[config.mk]
export PLATFORM = ihp-sg13g2
export DESIGN_NAME = sap1_datapath
export DESIGN_NICKNAME = d
export VERILOG_FILES = /design/src/rtl/sap1_datapath.sv
export SDC_FILE = /design/constraint.sdc
export NUM_CORES = 1
export LEC_CHECK = 0
export CORE_MARGIN = 20
export CORE_UTILIZATION = 34
export CTS_CLUSTER_SIZE = 8
export DETAILED_ROUTE_END_ITERATION = 8
export DONT_BUFFER_PORTS = 1
export PLACE_DENSITY = 0.49
export SYNTH_ARGS = -nofsm -noshare
export SYNTH_HDL_FRONTEND = slang
export SYNTH_SLANG_ARGS = --single-unit
[constraint.sdc]
create_clock -name clk -period 2.1 [get_ports clk]
set_input_delay 0.315 -clock clk [delete_from_list [all_inputs] [get_ports clk]]
set_output_delay 0.315 -clock clk [all_outputs]
set_load 0.005 [all_outputs]
[src/rtl/sap1_datapath.sv]
// SAP-1 datapath: W-bus, PC/MAR/IR/A/B/OUT registers, 16x8 RAM and add/sub ALU.
// Consumes the 12-bit controller word and returns the opcode for sequencing.
module sap1_datapath #(
  parameter int          WIDTH   = 8,
  parameter int          ADDR    = 4,
  parameter logic [11:0] IDLE_CW = 12'h3E3
) (
  input  logic             clk,
  input  logic             clr,
  input  logic [11:0]      cntrl_bus,
  input  logic             prog_we,
  input  logic [ADDR-1:0]  prog_addr,
  input  logic [WIDTH-1:0] prog_data,
  output logic [3:0]       opcode,
  output logic [WIDTH-1:0] out_port,
  output logic [WIDTH-1:0] w_bus,
  output logic             carry,
  output logic             halt,
  output logic             bus_conflict
);

  localparam int DEPTH = 2 ** ADDR;

  // XOR with the idle word turns every control line active-high.
  logic [11:0] act;
  assign act = cntrl_bus ^ IDLE_CW;

  logic cp, ep, lm, ce, li, ei, la, ea, su, eu, lb, lo;
  assign cp = act[11];
  assign ep = act[10];
  assign lm = act[9];
  assign ce = act[8];
  assign li = act[7];
  assign ei = act[6];
  assign la = act[5];
  assign ea = act[4];
  assign su = act[3];
  assign eu = act[2];
  assign lb = act[1];
  assign lo = act[0];

  logic [ADDR-1:0]  pc;
  logic [ADDR-1:0]  mar;
  logic [WIDTH-1:0] ir;
  logic [WIDTH-1:0] a;
  logic [WIDTH-1:0] b;
  logic [WIDTH-1:0] out_q;
  logic             carry_q;

  logic [WIDTH-1:0] ram [DEPTH];
  logic [WIDTH-1:0] ram_rd;
  assign ram_rd = ram[mar];

  always_ff @(posedge clk) begin
    if (prog_we) ram[prog_addr] <= prog_data;
  end

  logic [WIDTH-1:0] b_op;
  logic [WIDTH:0]   sum;
  assign b_op = su ? ~b : b;
  assign sum  = {1'b0, a} + {1'b0, b_op} + (WIDTH+1)'(su);

  logic [WIDTH-1:0] pc_ext;
  logic [WIDTH-1:0] ir_ext;
  assign pc_ext = {{(WIDTH-ADDR){1'b0}}, pc};
  assign ir_ext = {{(WIDTH-ADDR){1'b0}}, ir[ADDR-1:0]};

  always_comb begin
    w_bus = '0;
    if (ep)      w_bus = pc_ext;
    else if (ce) w_bus = ram_rd;
    else if (ei) w_bus = ir_ext;
    else if (ea) w_bus = a;
    else if (eu) w_bus = sum[WIDTH-1:0];
  end

  logic [4:0] drv;
  assign drv          = {ep, ce, ei, ea, eu};
  assign bus_conflict = |(drv & (drv - 5'd1));

  always_ff @(posedge clk) begin
    if (clr) begin
      pc      <= '0;
      mar     <= '0;
      ir      <= '0;
      a       <= '0;
      b       <= '0;
      out_q   <= '0;
      carry_q <= 1'b0;
    end else begin
      if (cp) pc <= pc + ADDR'(1);
      if (lm) mar <= w_bus[ADDR-1:0];
      if (li) ir <= w_bus;
      if (la) a <= w_bus;
      if (lb) b <= w_bus;
      if (lo) out_q <= w_bus;
      if (eu && la) carry_q <= sum[WIDTH];
    end
  end

  assign opcode   = ir[WIDTH-1 -: 4];
  assign halt     = (opcode == 4'hF);
  assign out_port = out_q;
  assign carry    = carry_q;

endmodule

After elaboration in Yosys (flattened, before gate mapping)
Memories as Yosys holds them, arrays and structs flattened. A register that Yosys moved wholly into a read port is not among the register bits.
Cells that the tools add are included.
{"block": "classes", "n_addsub": 4, "n_mul": 0, "div_mod_pow": 0, "magnitude_cmp": 0, "n_eq_ne": 1, "n_shift": 0, "muxes": 10, "n_bitwise": 3, "n_reduce_logical": 2}
{"op": "8-bit two-way mux", "count": 6}
{"op": "8-bit by 8-bit adder with 9-bit output", "count": 1}
{"op": "9-bit by 1-bit adder with 9-bit output", "count": 1}
{"op": "4-bit two-way mux", "count": 2}
{"op": "8-bit NOT", "count": 1}
{"op": "7-bit NOT", "count": 1}
{"op": "5-bit bitwise AND", "count": 1}
{"op": "5-bit OR reduction", "count": 1}
{"op": "5-bit by 1-bit subtractor with 5-bit output (second input constant)", "count": 1}
{"op": "4-bit by 1-bit adder with 4-bit output (second input constant)", "count": 1}
{"op": "4-bit equality test (second input constant)", "count": 1}
{"op": "1-bit two-way mux", "count": 2}
{"op": "1-bit logical AND", "count": 1}
{"block": "totals", "regBits": 41, "latch_bits": 0, "ram_bits": 128, "mem_bits_ro": 0, "in_bits": 27, "output_inout_bits": 23, "elab_cells": 28, "mem_count": 1}
{"name": "ram", "depth": 16, "word_bits": 8, "read_ports": 1, "rd_clocked_by_memory_dff": 1, "write_ports": 1, "line_no": "50", "source": "logic [WIDTH-1:0] ram [DEPTH];"}

Logic depth before layout (Yosys ltp)
Gate-level depths: netlist of the first run.
{"block": "depth", "depth_word": 11, "ltp_mapped": 13, "depth_no_buf": 9}

Worst setup path before layout of the first run
Ideal clock, no wire load.
{"block": "synth_timing", "kind": "input to output", "start": "in cntrl_bus[3]", "end": "out w_bus[6]", "arrival_time_ns": 1.581, "t_required_ns": 1.785, "path_slack_ns": 0.204, "stages": 13, "path_buffers": 4, "path_cell_list": "buf_16 -> xor2_1 -> and2_1 -> a221oi_1 -> buf_4 -> a221oi_1 -> or3_1 -> buf_4 -> a21o_1 -> and3_1 -> buf_4 -> nor3_1 -> nor2_1"}
{"block": "synth_between", "elab_chain_len": 8}
{"element": "start: declaration", "line_no": "10", "source": "input logic [11:0] cntrl_bus,"}
{"element": "8-bit two-way mux", "line_no": "60", "source": "assign b_op = su ? ~b : b;"}
{"element": "8-bit by 8-bit adder with 9-bit output", "line_no": "61", "source": "assign sum = {1'b0, a} + {1'b0, b_op} + (WIDTH+1)'(su);"}
{"element": "9-bit by 1-bit adder with 9-bit output (*)", "line_no": "61"}
{"element": "8-bit two-way mux (*)", "line_no": "74", "source": "else if (eu) w_bus = sum[WIDTH-1:0];"}
{"element": "8-bit two-way mux (*)", "line_no": "73", "source": "else if (ea) w_bus = a;"}
{"element": "8-bit two-way mux (*)", "line_no": "72", "source": "else if (ei) w_bus = ir_ext;"}
{"element": "8-bit two-way mux (*)", "line_no": "71", "source": "else if (ce) w_bus = ram_rd;"}
{"element": "8-bit two-way mux (*)", "line_no": "70", "source": "if (ep) w_bus = pc_ext;"}
{"element": "end: declaration", "line_no": "16", "source": "output logic [WIDTH-1:0] w_bus,"}
Mark *: on every way between the ends. The rest lies on a longest branch, timed or not.

Worst setup path after layout of the first run
{"block": "layout_timing", "start": "reg b[1]", "end": "out w_bus[5]"}
{"block": "layout_between", "elab_chain_len": 9}
{"element": "start: declaration", "line_no": "46", "source": "logic [WIDTH-1:0] b;"}
{"element": "start signal: assignment", "line_no": "95", "source": "if (lb) b <= w_bus;"}
{"element": "8-bit NOT", "line_no": "60"}
{"element": "8-bit two-way mux (*)", "line_no": "60"}
{"element": "8-bit by 8-bit adder with 9-bit output (*)", "line_no": "61"}
{"element": "9-bit by 1-bit adder with 9-bit output (*)", "line_no": "61"}
{"element": "8-bit two-way mux (*)", "line_no": "74"}
{"element": "8-bit two-way mux (*)", "line_no": "73"}
{"element": "8-bit two-way mux (*)", "line_no": "72"}
{"element": "8-bit two-way mux (*)", "line_no": "71"}
{"element": "8-bit two-way mux (*)", "line_no": "70"}
Marks and branches as above.

==> metrics.txt, run 1 <==
# TYPE chip_impl_metric gauge
chip_impl_metric{name="power.density_cell_area",unit="nW/um2"} 515
chip_impl_metric{name="dp_slack",unit="ns"} 0.0894
chip_impl_metric{name="die_span_y",unit="um"} 258
chip_impl_info{name="post-synth-top-area-cell",value="sg13g2_dfrbpq_1"} 1
chip_impl_info{name="violations",value="max-fanout violations, negative setup slack"} 1
chip_impl_metric{name="count_of_filler_cells_inserted_in_the_layout",unit=""} 2841
chip_impl_metric{name="largest_net_degree_at_the_start_of_global_routing",unit=""} 55
chip_impl_metric{name="fraction_of_final_layout_cells_sized_beyond_drive_strength_1",unit=""} 0.0882
chip_impl_info{name="crit-reg2reg-capture",value="b[5]"} 1
chip_impl_info{name="cp_cell_sequence",value="or2_1 > a221oi_1 > a221oi_1 > buf_2 > nor4_2 > or3_1 > buf_2 > mux2_1 > a21oi_2"} 1
chip_impl_metric{name="antenna_found_initial",unit=""} 0
chip_impl_metric{name="overall_die_width",unit="um"} 258
chip_impl_metric{name="data_required_time_at_the_worst_endpoint",unit="ns"} 1.78
chip_impl_metric{name="whs_path_depth",unit=""} 1
chip_impl_info{name="min_from",value="clr"} 1
chip_impl_metric{name="clk-insertion-delay-late",unit="ns"} 0.38
chip_impl_metric{name="num-nets-final",unit=""} 980
chip_impl_metric{name="fraction_of_power_spent_switching_nets",unit=""} 0.169
chip_impl_metric{name="grt_usage",unit=""} 0.0594
chip_impl_metric{name="timing.critical_path.fanout_max",unit=""} 6
chip_impl_info{name="holdPathEnd",value="out_port[0]"} 1
chip_impl_info{name="reg_to_reg_critical_path_startpoint",value="b[1]"} 1
chip_impl_metric{name="fin_crit_sh",unit=""} 1.06
chip_impl_info{name="grt_setup_unrepaired",value="true"} 1
chip_impl_metric{name="synth_top_area_frac",unit=""} 0.524
chip_impl_info{name="synth_commonest_cells",value="sg13g2_dfrbpq_1 (173), sg13g2_mux2_1 (133), sg13g2_buf_1 (76)"} 1
chip_impl_metric{name="detail_route.iter0.violations",unit=""} 213
chip_impl_metric{name="clockPowerShare",unit=""} 0.347
chip_impl_info{name="tritoncts",value="done"} 1
chip_impl_metric{name="route.antenna.remaining_nets",unit=""} 0
chip_impl_info{name="outcome",value="complete, but fails checks"} 1
chip_impl_metric{name="slew-limit-headroom",unit=""} 0.862
chip_impl_metric{name="yosysWarningCount",unit=""} 1
chip_impl_metric{name="ios",unit=""} 50
chip_impl_info{name="clock_tree.root_cell",value="sg13g2_buf_8"} 1
chip_impl_metric{name="power_frac_seq",unit=""} 0.560
chip_impl_metric{name="worst_path_largest_cell_delay",unit="ns"} 0.20
chip_impl_info{name="ys_dominant_reg_cell",value="sg13g2_dfrbpq_1"} 1
chip_impl_info{name="tightest_hold_check_type",value="in2reg"} 1
chip_impl_metric{name="synth_area",unit="um2"} 16200
chip_impl_metric{name="ys_seq_area_frac",unit=""} 0.524
chip_impl_info{name="yosys.cell_count.top_type",value="sg13g2_dfrbpq_1"} 1
chip_impl_metric{name="dp.final_hpwl",unit="um"} 20800
chip_impl_metric{name="dpl.cell_count",unit=""} 876
chip_impl_info{name="ys_top_cells_by_area",value="sg13g2_dfrbpq_1 (52%), sg13g2_mux2_1 (15%), sg13g2_mux4_1 (9.4%)"} 1
chip_impl_metric{name="p_leak",unit="nW"} 1860
chip_impl_metric{name="reg2reg_setup_slack",unit="ns"} 0.28
chip_impl_metric{name="setup_viol",unit=""} 6
chip_impl_metric{name="timing_worst_slew_pin_value",unit="ns"} 0.347
chip_impl_metric{name="io_buffer_count",unit=""} 0
chip_impl_metric{name="syn_area_per_cell",unit="um2"} 21.6
chip_impl_metric{name="cts_max_path_buffers",unit=""} 3
chip_impl_metric{name="drt-wirelength-per-cell",unit="um"} 30.4
chip_impl_info{name="crit_start",value="b[1]"} 1
chip_impl_metric{name="detail_route.first_pass.iterations",unit=""} 4
chip_impl_metric{name="cts.sink_count",unit=""} 173
chip_impl_metric{name="antennaDiodeCount",unit=""} 0
chip_impl_metric{name="via_per_inst",unit=""} 5.91
chip_impl_metric{name="synth_cells",unit=""} 750
chip_impl_metric{name="placeableCoreArea",unit="um2"} 47000
chip_impl_metric{name="vias_in_the_first_global_route",unit=""} 6140
chip_impl_metric{name="wl",unit="um"} 29300
chip_impl_metric{name="h_tree_depth",unit=""} 5
chip_impl_metric{name="cp_data_arrival_time",unit="ns"} 1.91
chip_impl_metric{name="worst-path-buf-inv",unit=""} 2
chip_impl_metric{name="peakVddDrop",unit="V"} 0.0104
chip_impl_info{name="crit_type",value="reg2out"} 1
chip_impl_info{name="critical_path.top_delay_family",value="compound AO/OA/AOI/OAI gates"} 1
chip_impl_metric{name="clkTransAtPathRegs",unit="ns"} 0.03
chip_impl_metric{name="cts_buffers",unit=""} 49
chip_impl_metric{name="final-instance-count-excl-fill",unit=""} 964
chip_impl_info{name="worst_setup_path_end_kind",value="primary output"} 1
chip_impl_metric{name="global_route.overflow_total",unit=""} 0
chip_impl_metric{name="timing.final.ws_setup",unit="ns"} -0.123
chip_impl_metric{name="ys_seq_elements",unit=""} 173
chip_impl_metric{name="start_util",unit=""} 0.345
chip_impl_info{name="critPathSlowestCell",value="sg13g2_dfrbpq_2"} 1
chip_impl_metric{name="tapCellCount",unit=""} 0
chip_impl_metric{name="timing.clock.skew",unit="ns"} 0.00866
chip_impl_metric{name="clock.fmax",unit="MHz"} 450
chip_impl_metric{name="grt_pass1_wl",unit="um"} 44400
chip_impl_metric{name="finalWorstPathRequiredPeriod",unit="ns"} 2.22
chip_impl_metric{name="share_comb_of_total_power",unit=""} 0.093
chip_impl_metric{name="worst-r2r-cell-count",unit=""} 11
chip_impl_metric{name="net-switching-power",unit="mW"} 1.64
chip_impl_metric{name="vias",unit=""} 5701
chip_impl_metric{name="drc",unit=""} 0
chip_impl_metric{name="fanout_violations",unit=""} 1
chip_impl_metric{name="number_of_distinct_library_cell_variants_in_the_gate_level_netlist_after_synthesis",unit=""} 36
chip_impl_metric{name="synthToLayoutAreaGrowth",unit="%"} 16.7
chip_impl_metric{name="row_count",unit=""} 57
chip_impl_metric{name="finalHoldWorstSlack",unit="ns"} 0.00831
chip_impl_metric{name="place_congestion",unit=""} 0.473
chip_impl_metric{name="hold_viol",unit=""} 0
chip_impl_metric{name="drv_cap",unit=""} 0
chip_impl_metric{name="report.final.slew_viol_count",unit=""} 0
chip_impl_info{name="crit_path_start_kind",value="flip-flop"} 1
chip_impl_metric{name="cellInternalPower",unit="mW"} 8.08
chip_impl_metric{name="dieArea",unit="um2"} 66700
worst max-delay path by stage:
stage	to	slack [ns]	cells after the start
2_1_floorplan	w_bus[6]	0.20	13
4_1_cts	w_bus[5]	-0.12	9
5_1_grt	w_bus[5]	-0.23	9
6_report	w_bus[5]	-0.12	9
3_3_place_gp	w_bus[6]	0.15	10
3_5_place_dp	flip-flop	0.09	11
cells in the final DEF (no fill, tap or decap), types with 16 or more instances in the layout:
cell               n
sg13g2_mux4_1     40
sg13g2_nand3b_1   18
sg13g2_dfrbpq_1  169
sg13g2_tiehi     173
sg13g2_nor2_1     37
sg13g2_buf_8      37
sg13g2_nand2_1    46
sg13g2_mux2_1    133
sg13g2_nand2b_1   18
sg13g2_buf_1      50
sg13g2_a21oi_1    28
sg13g2_o21ai_1    38
sg13g2_buf_16     16
sg13g2_inv_1      28
per-layer routing:
metal / global-route usage / wire length, um / part of all wire
Metal2: 0.142 / 15500 / 0.53
Metal3: 0.100 / 13700 / 0.47
Metal4: 0 / 165 / 0.0056
Metal5: 0 / 0 / 0
through the flow:
| stage | power [mW] | setup TNS [ns] | area (um2) | util |
|---|---|---|---|---|
| floorplan | 6.18 | 0 | 17400 | - |
| global placement | 6.36 | 0 | 17000 | 0.363 |
| detailed placement | 6.37 | 0 | 17000 | 0.363 |
| CTS | 9.80 | -0.426 | 18800 | 0.401 |
| global route | 10.1 | -1.18 | 18900 | 0.402 |
| finish | 9.73 | -0.397 | 18900 | 0.402 |
layout make-up:
type | count | area (um2) | area share
sequential | 173 | 8480 | 0.449
multi-input combinational | 473 | 6890 | 0.365
clock buffer | 49 | 1500 | 0.0796
tie | 173 | 1260 | 0.0665
timing repair buffer | 68 | 608 | 0.0322
inverter | 15 | 81.6 | 0.00432
clock inverter | 13 | 70.8 | 0.00375
cells by family (layout without fill, tap and decap cells):
logic type | Yosys count | in the layout | synth area share
simple gates | 191 | 191 | 0.107
mux | 173 | 173 | 0.243
other cells | 1 | 173 | 0.000448
buf+inv | 103 | 145 | 0.0522
compound gates | 91 | 91 | 0.0576
xor+xnor | 18 | 18 | 0.0161
flops | 173 | 173 | 0.524
registers in the layout, indices dropped and copies added, names as in the netlist, named ones only:
signal,count
mar,4
out_port,8
b,8
ir,8
pc,4
carry,1
a,8
ram,128
power by group through the flow:
stage / combinational, mW / clock, mW / sequential [mW]
detailed placement: 0.872 / 0 / 5.49
CTS: 0.903 / 3.44 / 5.46
global route: 0.991 / 3.60 / 5.50
floorplan: 0.790 / 0 / 5.39
finish: 0.900 / 3.38 / 5.45
global placement: 0.869 / 0 / 5.49
what timing repair did:
item,CTS,global route
setup endpoints to repair,8,7
pin swaps,14,11
setup buffers,18,8
hold buffers,1,0
resized for setup,12,3
endpoints found under the hold margin,1,0
Power figures use the tool's default switching activity.
==> run 2: changes to the inputs <==
- ABC_AREA: not set -> 1
- CORE_UTILIZATION: 34 -> 50
- PLACE_DENSITY: 0.49 -> 0.68
==> run 2 against run 1 <==
  * The run still ends with max-fanout violations, negative setup slack unresolved
  * Synthesized cell count is 34% higher
  * Fmax up 3.1%
  * Sequential share of layout area decreased by 0.46 points
  * Total power up 0.38%
  * Register-to-register slack better by 0.02 ns
  * Clock power is essentially flat
  * Cell area rose by 1.0%
  * Combinational power rose by 11%
  * Die area fell by 30%
  * Cell count grew 36%
  * Flip-flop and latch count stayed put
  * Largest power group unchanged
  * Worst hold slack better by 0.030 ns
==> metrics.txt, run 2 <==
# TYPE chip_impl_metric gauge
chip_impl_metric{name="via_per_inst",unit=""} 5.67
chip_impl_metric{name="finalSetupTns",unit="ns"} -0.0963
chip_impl_metric{name="io_buffer_count",unit=""} 0
chip_impl_info{name="min_from",value="prog_data[1]"} 1
chip_impl_metric{name="ios",unit=""} 50
chip_impl_metric{name="timing.final.ws_setup",unit="ns"} -0.0570
chip_impl_metric{name="ys_seq_area_frac",unit=""} 0.547
chip_impl_metric{name="count_of_filler_cells_inserted_in_the_layout",unit=""} 1556
chip_impl_metric{name="largest_net_degree_at_the_start_of_global_routing",unit=""} 17
chip_impl_metric{name="reg2reg_setup_slack",unit="ns"} 0.30
chip_impl_info{name="largest_family_of_logic_cells_by_synthesized_area",value="simple AND/OR/NAND/NOR gates"} 1
chip_impl_metric{name="clock.fmax",unit="MHz"} 464
chip_impl_metric{name="peakVddDrop",unit="V"} 0.0182
chip_impl_metric{name="postLayoutCoreUtil",unit=""} 0.639
chip_impl_metric{name="cp_data_arrival_time",unit="ns"} 1.84
chip_impl_metric{name="dp_slack",unit="ns"} 0.193
chip_impl_metric{name="die_span_y",unit="um"} 216
chip_impl_metric{name="detail_route.iter0.violations",unit=""} 297
chip_impl_info{name="most-common-layout-cells",value="sg13g2_o21ai_1 (186), sg13g2_tiehi (173), sg13g2_dfrbpq_1 (169), sg13g2_nand2_1 (144), sg13g2_buf_1 (109)"} 1
chip_impl_metric{name="yosysWarningCount",unit=""} 1
chip_impl_info{name="crit-reg2reg-capture",value="ir[5]"} 1
chip_impl_info{name="tightest_hold_check_type",value="in2reg"} 1
chip_impl_metric{name="synth_compound_area_frac",unit=""} 0.176
chip_impl_metric{name="synthSimpleGateAreaFrac",unit=""} 0.201
chip_impl_metric{name="wl",unit="um"} 33200
chip_impl_metric{name="worst-r2r-cell-count",unit=""} 16
chip_impl_info{name="crit_path_start_kind",value="flip-flop"} 1
chip_impl_info{name="worst_setup_path_end_kind",value="primary output"} 1
chip_impl_metric{name="hold_viol",unit=""} 0
chip_impl_metric{name="h_tree_depth",unit=""} 5
chip_impl_metric{name="data_required_time_at_the_worst_endpoint",unit="ns"} 1.78
chip_impl_info{name="yosys.cell_count.top_type",value="sg13g2_o21ai_1"} 1
chip_impl_metric{name="whs_path_depth",unit=""} 2
chip_impl_metric{name="placeableCoreArea",unit="um2"} 29900
chip_impl_info{name="clock_tree.root_cell",value="sg13g2_buf_8"} 1
chip_impl_info{name="holdPathEnd",value="ram[13][1]"} 1
chip_impl_metric{name="tapCellCount",unit=""} 0
chip_impl_info{name="ys_dominant_reg_cell",value="sg13g2_dfrbpq_1"} 1
chip_impl_metric{name="grt_usage",unit=""} 0.0954
chip_impl_metric{name="clk-insertion-delay-late",unit="ns"} 0.38
chip_impl_info{name="violations",value="max-fanout violations, negative setup slack"} 1
chip_impl_metric{name="grt_pass1_wl",unit="um"} 51800
chip_impl_metric{name="synthXorXnorAreaFrac",unit=""} 0.0122
chip_impl_metric{name="worst_path_largest_cell_delay",unit="ns"} 0.22
chip_impl_info{name="reg_to_reg_critical_path_startpoint",value="b[2]"} 1
chip_impl_metric{name="place_congestion",unit=""} 0.500
chip_impl_metric{name="syn_area_per_cell",unit="um2"} 15.5
chip_impl_metric{name="power.density_cell_area",unit="nW/um2"} 512
chip_impl_metric{name="fin_crit_sh",unit=""} 1.03
chip_impl_metric{name="start_util",unit=""} 0.519
chip_impl_metric{name="drt-wirelength-per-cell",unit="um"} 25.4
chip_impl_info{name="final_common_cell",value="sg13g2_o21ai_1"} 1
chip_impl_metric{name="finalWorstPathRequiredPeriod",unit="ns"} 2.16
chip_impl_metric{name="ys_seq_elements",unit=""} 173
chip_impl_metric{name="setup_viol",unit=""} 3
chip_impl_metric{name="overall_die_width",unit="um"} 216
chip_impl_info{name="post-synth-top-area-cell",value="sg13g2_dfrbpq_1"} 1
chip_impl_info{name="register_bank_with_the_most_flops",value="ram"} 1
chip_impl_metric{name="row_count",unit=""} 45
chip_impl_info{name="grt_setup_unrepaired",value="true"} 1
chip_impl_metric{name="synth_area",unit="um2"} 15500
chip_impl_metric{name="drv_cap",unit=""} 0
chip_impl_info{name="cp_cell_sequence",value="xnor2_1 > xnor2_1 > o21ai_1 > nand2_2 > nand2_2 > nand2_2 > nand2_2 > nand2_2 > nand2_2 > nand2_2 > nand3_1 > nand3_1 > nand2_1 > nand2_2 > nand2_2 > nand2_2 > inv_2"} 1
chip_impl_info{name="critPathSlowestCell",value="sg13g2_dfrbpq_1"} 1
chip_impl_info{name="synth_commonest_cells",value="sg13g2_o21ai_1 (186), sg13g2_dfrbpq_1 (173), sg13g2_nand2_1 (149)"} 1
chip_impl_metric{name="number_of_distinct_library_cell_variants_in_the_gate_level_netlist_after_synthesis",unit=""} 28
chip_impl_metric{name="antennaDiodeCount",unit=""} 0
chip_impl_metric{name="cts_buffers",unit=""} 49
chip_impl_metric{name="slew-limit-headroom",unit=""} 0.852
chip_impl_metric{name="timing.clock.skew",unit="ns"} 0.0257
chip_impl_metric{name="num-nets-final",unit=""} 1323
chip_impl_metric{name="vias",unit=""} 7410
chip_impl_info{name="tritoncts",value="done"} 1
chip_impl_metric{name="antenna_found_initial",unit=""} 0
chip_impl_info{name="outcome",value="complete, but fails checks"} 1
chip_impl_metric{name="fanout_violations",unit=""} 1
chip_impl_metric{name="synth_cells",unit=""} 1002
chip_impl_metric{name="finalHoldWorstSlack",unit="ns"} 0.0383
chip_impl_metric{name="report.final.slew_viol_count",unit=""} 0
chip_impl_metric{name="timing.critical_path.fanout_max",unit=""} 3
chip_impl_metric{name="vias_in_the_first_global_route",unit=""} 7703
chip_impl_metric{name="route.antenna.remaining_nets",unit=""} 0
chip_impl_metric{name="post_synth_mux_area_share",unit=""} 0.00234
chip_impl_metric{name="detail_route.first_pass.iterations",unit=""} 5
chip_impl_metric{name="fraction_of_final_layout_cells_sized_beyond_drive_strength_1",unit=""} 0.0888
chip_impl_metric{name="max_ffs_per_register",unit=""} 128
chip_impl_metric{name="p_leak",unit="nW"} 781
chip_impl_info{name="crit_type",value="reg2out"} 1
chip_impl_metric{name="dieArea",unit="um2"} 46700
chip_impl_info{name="ys_top_cells_by_area",value="sg13g2_dfrbpq_1 (55%), sg13g2_o21ai_1 (11%), sg13g2_nand2_1 (7.0%)"} 1
chip_impl_metric{name="clkTransAtPathRegs",unit="ns"} 0.03
chip_impl_metric{name="drc",unit=""} 0
chip_impl_info{name="crit_path_frequent_cell",value="sg13g2_nand2_2"} 1
chip_impl_metric{name="global_route.overflow_total",unit=""} 0
chip_impl_metric{name="cts.sink_count",unit=""} 173
chip_impl_metric{name="dp.final_hpwl",unit="um"} 24500
chip_impl_metric{name="synth_top_area_frac",unit=""} 0.547
chip_impl_metric{name="cts_max_path_buffers",unit=""} 3
chip_impl_metric{name="synthToLayoutAreaGrowth",unit="%"} 23.1
chip_impl_metric{name="timing_worst_slew_pin_value",unit="ns"} 0.371
## run 2: per-layer routing
metal	up-vias	GRT usage	wire, um
Metal1	3885	-	-
Metal2	3335	0.216	15900
Metal3	190	0.169	16100
Metal4	0	0.000840	1180
Metal5	-	0	0
## run 2: logic make-up (layout without fill, tap and decap cells)
logic type,after synthesis,count (layout)
and+or+nand+nor,377,377
AOI/OAI and AO/OA,294,294
DFF,173,173
buffers and inverters,142,275
xor gates and xnor gates,13,13
muxes,2,2
other,1,173
## run 2: final cells by class
type | instances | area [um2] | share of cell area
inverter | 70 | 396 | 0.0207
timing repair buffer | 143 | 1260 | 0.0661
multi-input combinational | 686 | 6110 | 0.320
clock buffer | 49 | 1500 | 0.0788
tie | 173 | 1260 | 0.0658
clock inverter | 13 | 70.8 | 0.00371
sequential | 173 | 8480 | 0.444
## run 2: worst max path at each step
stage	to	cells past startpoint	slack (ns)	start
6_report	w_bus[7]	17	-0.06	b[2]
5_1_grt	w_bus[7]	18	-0.22	b[1]
4_1_cts	w_bus[7]	19	-0.03	b[1]
3_5_place_dp	w_bus[7]	18	0.19	cntrl_bus[3]
3_3_place_gp	w_bus[7]	18	0.23	cntrl_bus[3]
2_1_floorplan	w_bus[7]	19	0.35	cntrl_bus[3]
## run 2: what timing repair did
| item | CTS | global route |
|---|---|---|
| hold buffers | 1 | 1 |
| setup buffers | 37 | 14 |
| cloned | 0 | 0 |
| setup endpoints to repair | 7 | 8 |
| pin swaps | 14 | 25 |
| hold endpoints to repair | 3 | 1 |
| resized for setup | 16 | 35 |
## run 2: where the power goes
part	total (mW)	internal (mW)	switching, mW
Clock	3.38	2.28	1.10
Sequential	5.38	5.17	0.210
Combinational	1.00	0.439	0.563
Total	9.76	7.89	1.87
## run 2: stage by stage
stage / power (mW) / instances / cell area (um2)
after floorplan: 6.04 / 1174 / 16800
after global placement: 6.29 / 1212 / 17000
after detailed placement: 6.32 / 1212 / 17000
after CTS: 9.73 / 1309 / 18900
after global routing: 10.1 / 1307 / 19100
final: 9.76 / 1307 / 19100
## run 2: critical path: cells and delay by family, from the launching register on
kind | cells | cell delay [ns]
AO/OA/AOI/OAI | 1 | 0.15
XOR/XNOR | 2 | 0.28
buffers and inverters | 1 | 0.04
flip-flops | 1 | 0.22
AND/OR/NAND/NOR | 13 | 0.78
==> run 3: changes to the inputs <==
- SETUP_SLACK_MARGIN: not set -> 0.3
==> run 3 against run 2 <==
  * The flow still finishes with violations (max-fanout violations, negative setup slack)
  * Clock skew decreased by 0.0032 ns
  * Non-clock buffer count increased by 16
  * Utilization increased by 1.3 points
  * First-iteration DRC count decreased by 3.0%
  * Global-route usage about the same
  * Sequential power about the same
  * Largest power group unchanged
  * Fmax decreased by 2.3%
==> metrics.txt, run 3 (synthesis results as in run 2) <==
# TYPE chip_impl_metric gauge
chip_impl_info{name="outcome",value="complete, but fails checks"} 1
chip_impl_info{name="violations",value="max-fanout violations, negative setup slack"} 1
chip_impl_info{name="dr.max_layer_used",value="Metal5"} 1
chip_impl_info{name="crit-reg2reg-capture",value="ir[5]"} 1
chip_impl_metric{name="synthToLayoutAreaGrowth",unit="%"} 25.7
chip_impl_metric{name="num-nets-final",unit=""} 1339
chip_impl_info{name="crit_path_frequent_cell",value="sg13g2_nand2_2"} 1
chip_impl_metric{name="wl",unit="um"} 33400
chip_impl_info{name="tritoncts",value="done"} 1
chip_impl_metric{name="cts.sink_count",unit=""} 173
chip_impl_metric{name="max_ffs_per_register",unit=""} 128
chip_impl_metric{name="drc",unit=""} 0
chip_impl_metric{name="vias",unit=""} 7479
chip_impl_info{name="crit_path_start_kind",value="flip-flop"} 1
chip_impl_metric{name="vias_in_the_first_global_route",unit=""} 7695
chip_impl_metric{name="postLayoutCoreUtil",unit=""} 0.652
chip_impl_info{name="worst_setup_path_end_kind",value="primary output"} 1
chip_impl_metric{name="drv_cap",unit=""} 0
chip_impl_metric{name="data_required_time_at_the_worst_endpoint",unit="ns"} 1.78
chip_impl_metric{name="cts_buffers",unit=""} 49
chip_impl_metric{name="slew-limit-headroom",unit=""} 0.851
chip_impl_metric{name="wire_length_the_detailed_router_placed_on_metal2",unit="um"} 16000
chip_impl_metric{name="clock.fmax",unit="MHz"} 453
chip_impl_metric{name="via_per_inst",unit=""} 5.65
chip_impl_metric{name="io_buffer_count",unit=""} 0
chip_impl_metric{name="place_congestion",unit=""} 0.500
chip_impl_metric{name="clkTransAtPathRegs",unit="ns"} 0.03
chip_impl_metric{name="worst_path_largest_cell_delay",unit="ns"} 0.21
chip_impl_metric{name="clk-insertion-delay-late",unit="ns"} 0.39
chip_impl_metric{name="timing.final.ws_setup",unit="ns"} -0.107
chip_impl_metric{name="row_count",unit=""} 45
chip_impl_metric{name="detailroute.wirelength.metal4",unit="um"} 1120
chip_impl_metric{name="setup_viol",unit=""} 7
chip_impl_info{name="crit_start",value="b[2]"} 1
chip_impl_metric{name="dpl.cell_count",unit=""} 1212
chip_impl_metric{name="final-instance-count-excl-fill",unit=""} 1323
chip_impl_metric{name="timing.critical_path.fanout_max",unit=""} 3
chip_impl_info{name="most-common-layout-cells",value="sg13g2_o21ai_1 (186), sg13g2_tiehi (173), sg13g2_dfrbpq_1 (169), sg13g2_nand2_1 (145), sg13g2_buf_1 (110)"} 1
chip_impl_metric{name="fraction_of_final_layout_cells_sized_beyond_drive_strength_1",unit=""} 0.116
chip_impl_metric{name="h_tree_depth",unit=""} 5
chip_impl_info{name="grt_setup_unrepaired",value="true"} 1
chip_impl_metric{name="worst-r2r-cell-count",unit=""} 17
chip_impl_metric{name="detail_route.iter0.violations",unit=""} 288
chip_impl_info{name="clock_tree.root_cell",value="sg13g2_buf_8"} 1
chip_impl_info{name="min_from",value="prog_data[4]"} 1
chip_impl_metric{name="cp_data_arrival_time",unit="ns"} 1.89
chip_impl_metric{name="peakVddDrop",unit="V"} 0.0180
chip_impl_metric{name="antenna_found_initial",unit=""} 0
chip_impl_metric{name="timing_worst_slew_pin_value",unit="ns"} 0.374
chip_impl_metric{name="report.final.slew_viol_count",unit=""} 0
chip_impl_metric{name="p_leak",unit="nW"} 766
chip_impl_metric{name="die_span_y",unit="um"} 216
chip_impl_metric{name="fanout_violations",unit=""} 1
chip_impl_metric{name="dieArea",unit="um2"} 46700
chip_impl_metric{name="overall_die_width",unit="um"} 216
chip_impl_metric{name="largest_net_degree_at_the_start_of_global_routing",unit=""} 17
chip_impl_metric{name="fin_crit_sh",unit=""} 1.05
chip_impl_metric{name="grt_pass1_wl",unit="um"} 51600
chip_impl_metric{name="timing.clock.skew",unit="ns"} 0.0224
chip_impl_metric{name="antennaDiodeCount",unit=""} 0
chip_impl_metric{name="drt-wirelength-per-cell",unit="um"} 25.2
chip_impl_info{name="register_bank_with_the_most_flops",value="ram"} 1
chip_impl_metric{name="global_route.overflow_total",unit=""} 0
chip_impl_metric{name="finalHoldWorstSlack",unit="ns"} 0.0567
chip_impl_info{name="cp_cell_sequence",value="xnor2_1 > xnor2_1 > o21ai_1 > nand2_2 > nand2_2 > nand2_2 > nand2_2 > nand2_2 > nand2_2 > nand2_2 > nand3_1 > nand3_1 > nand2_1 > nand2_2 > nand2_2 > nand2_2 > inv_2"} 1
chip_impl_metric{name="power.density_cell_area",unit="nW/um2"} 504
chip_impl_metric{name="whs_path_depth",unit=""} 2
chip_impl_metric{name="reg2reg_setup_slack",unit="ns"} 0.24
chip_impl_metric{name="hold_viol",unit=""} 0
chip_impl_metric{name="cts_max_path_buffers",unit=""} 3
chip_impl_metric{name="tapCellCount",unit=""} 0
chip_impl_metric{name="start_util",unit=""} 0.519
chip_impl_info{name="final_common_cell",value="sg13g2_o21ai_1"} 1
chip_impl_metric{name="p_total",unit="mW"} 9.82
chip_impl_metric{name="metal3RoutedLength",unit="um"} 16200
chip_impl_metric{name="dp.final_hpwl",unit="um"} 24500
chip_impl_metric{name="ios",unit=""} 50
chip_impl_metric{name="finalWorstPathRequiredPeriod",unit="ns"} 2.21
chip_impl_metric{name="grt_usage",unit=""} 0.0953
chip_impl_info{name="holdPathEnd",value="ram[9][4]"} 1
chip_impl_info{name="reg_to_reg_critical_path_startpoint",value="b[2]"} 1
chip_impl_info{name="tightest_hold_check_type",value="in2reg"} 1
chip_impl_info{name="crit_type",value="reg2out"} 1
chip_impl_metric{name="route.antenna.remaining_nets",unit=""} 0
chip_impl_info{name="critPathSlowestCell",value="sg13g2_dfrbpq_1"} 1
chip_impl_metric{name="placeableCoreArea",unit="um2"} 29900
chip_impl_metric{name="detail_route.first_pass.iterations",unit=""} 4
-- run 3: cell count changes in the layout (fill, tap and decap cells not counted), sizes merged --
cell | before | now
buf | 190 | 204
dlygate4sd3 | 2 | 4
-- run 3: how the worst max path moves through the flow --
stage | end | slack [ns] | cells after the start
CTS | w_bus[7] | -0.02 | 19
global route | w_bus[5] | -0.25 | 17
detailed placement | w_bus[7] | 0.19 | 18
global placement | w_bus[7] | 0.23 | 18
floorplan | w_bus[7] | 0.35 | 19
finish | w_bus[7] | -0.11 | 17
-- run 3: area by class of cell --
class / count / area [um2]
inverter: 70 / 425
timing repair buffer: 159 / 1520
tie: 173 / 1260
clock buffer: 49 / 1500
clock inverter: 13 / 70.8
sequential: 173 / 8480
multi-input combinational: 686 / 6230
fill: 1514 / 10400
-- run 3: worst max-delay path, delay by kind of cell, from the launching register on --
| kind | cells | cell delay, ns |
|---|---|---|
| and+or+nand+nor | 13 | 0.80 |
| AOI/OAI and AO/OA | 1 | 0.16 |
| xor gates and xnor gates | 2 | 0.29 |
| buffers and inverters | 1 | 0.05 |
| DFF | 1 | 0.21 |
-- run 3: metrics by stage --
| step | setup WS (ns) | cell area, um2 | setup TNS, ns |
|---|---|---|---|
| 2_1_floorplan | 0.346 | 16800 | 0 |
| 3_3_place_gp | 0.226 | 17000 | 0 |
| 3_5_place_dp | 0.193 | 17000 | 0 |
| 4_1_cts | -0.0239 | 19000 | -0.0258 |
| 5_1_grt | -0.246 | 19500 | -1.59 |
| 6_report | -0.107 | 19500 | -0.461 |
-- run 3: what timing repair did --
action                                  in CTS  in global routing
gates resized for setup                     28                 71
setup buffers                               36                  9
hold buffers                                 1                  3
endpoints found under the hold margin        3                  4
pin swaps                                   10                 19
endpoints found under the setup margin       8                 47
-- run 3: routing by layer --
metal | vias up | GRT usage
Metal4 | 2 | 0.000840
Metal1 | 3918 | -
Metal5 | - | 0
Metal3 | 174 | 0.169
Metal2 | 3385 | 0.215
-- run 3: report_power, final --
group | internal, mW | switching, mW
sequential | 5.17 | 0.211
combinational | 0.474 | 0.584
clock | 2.28 | 1.10
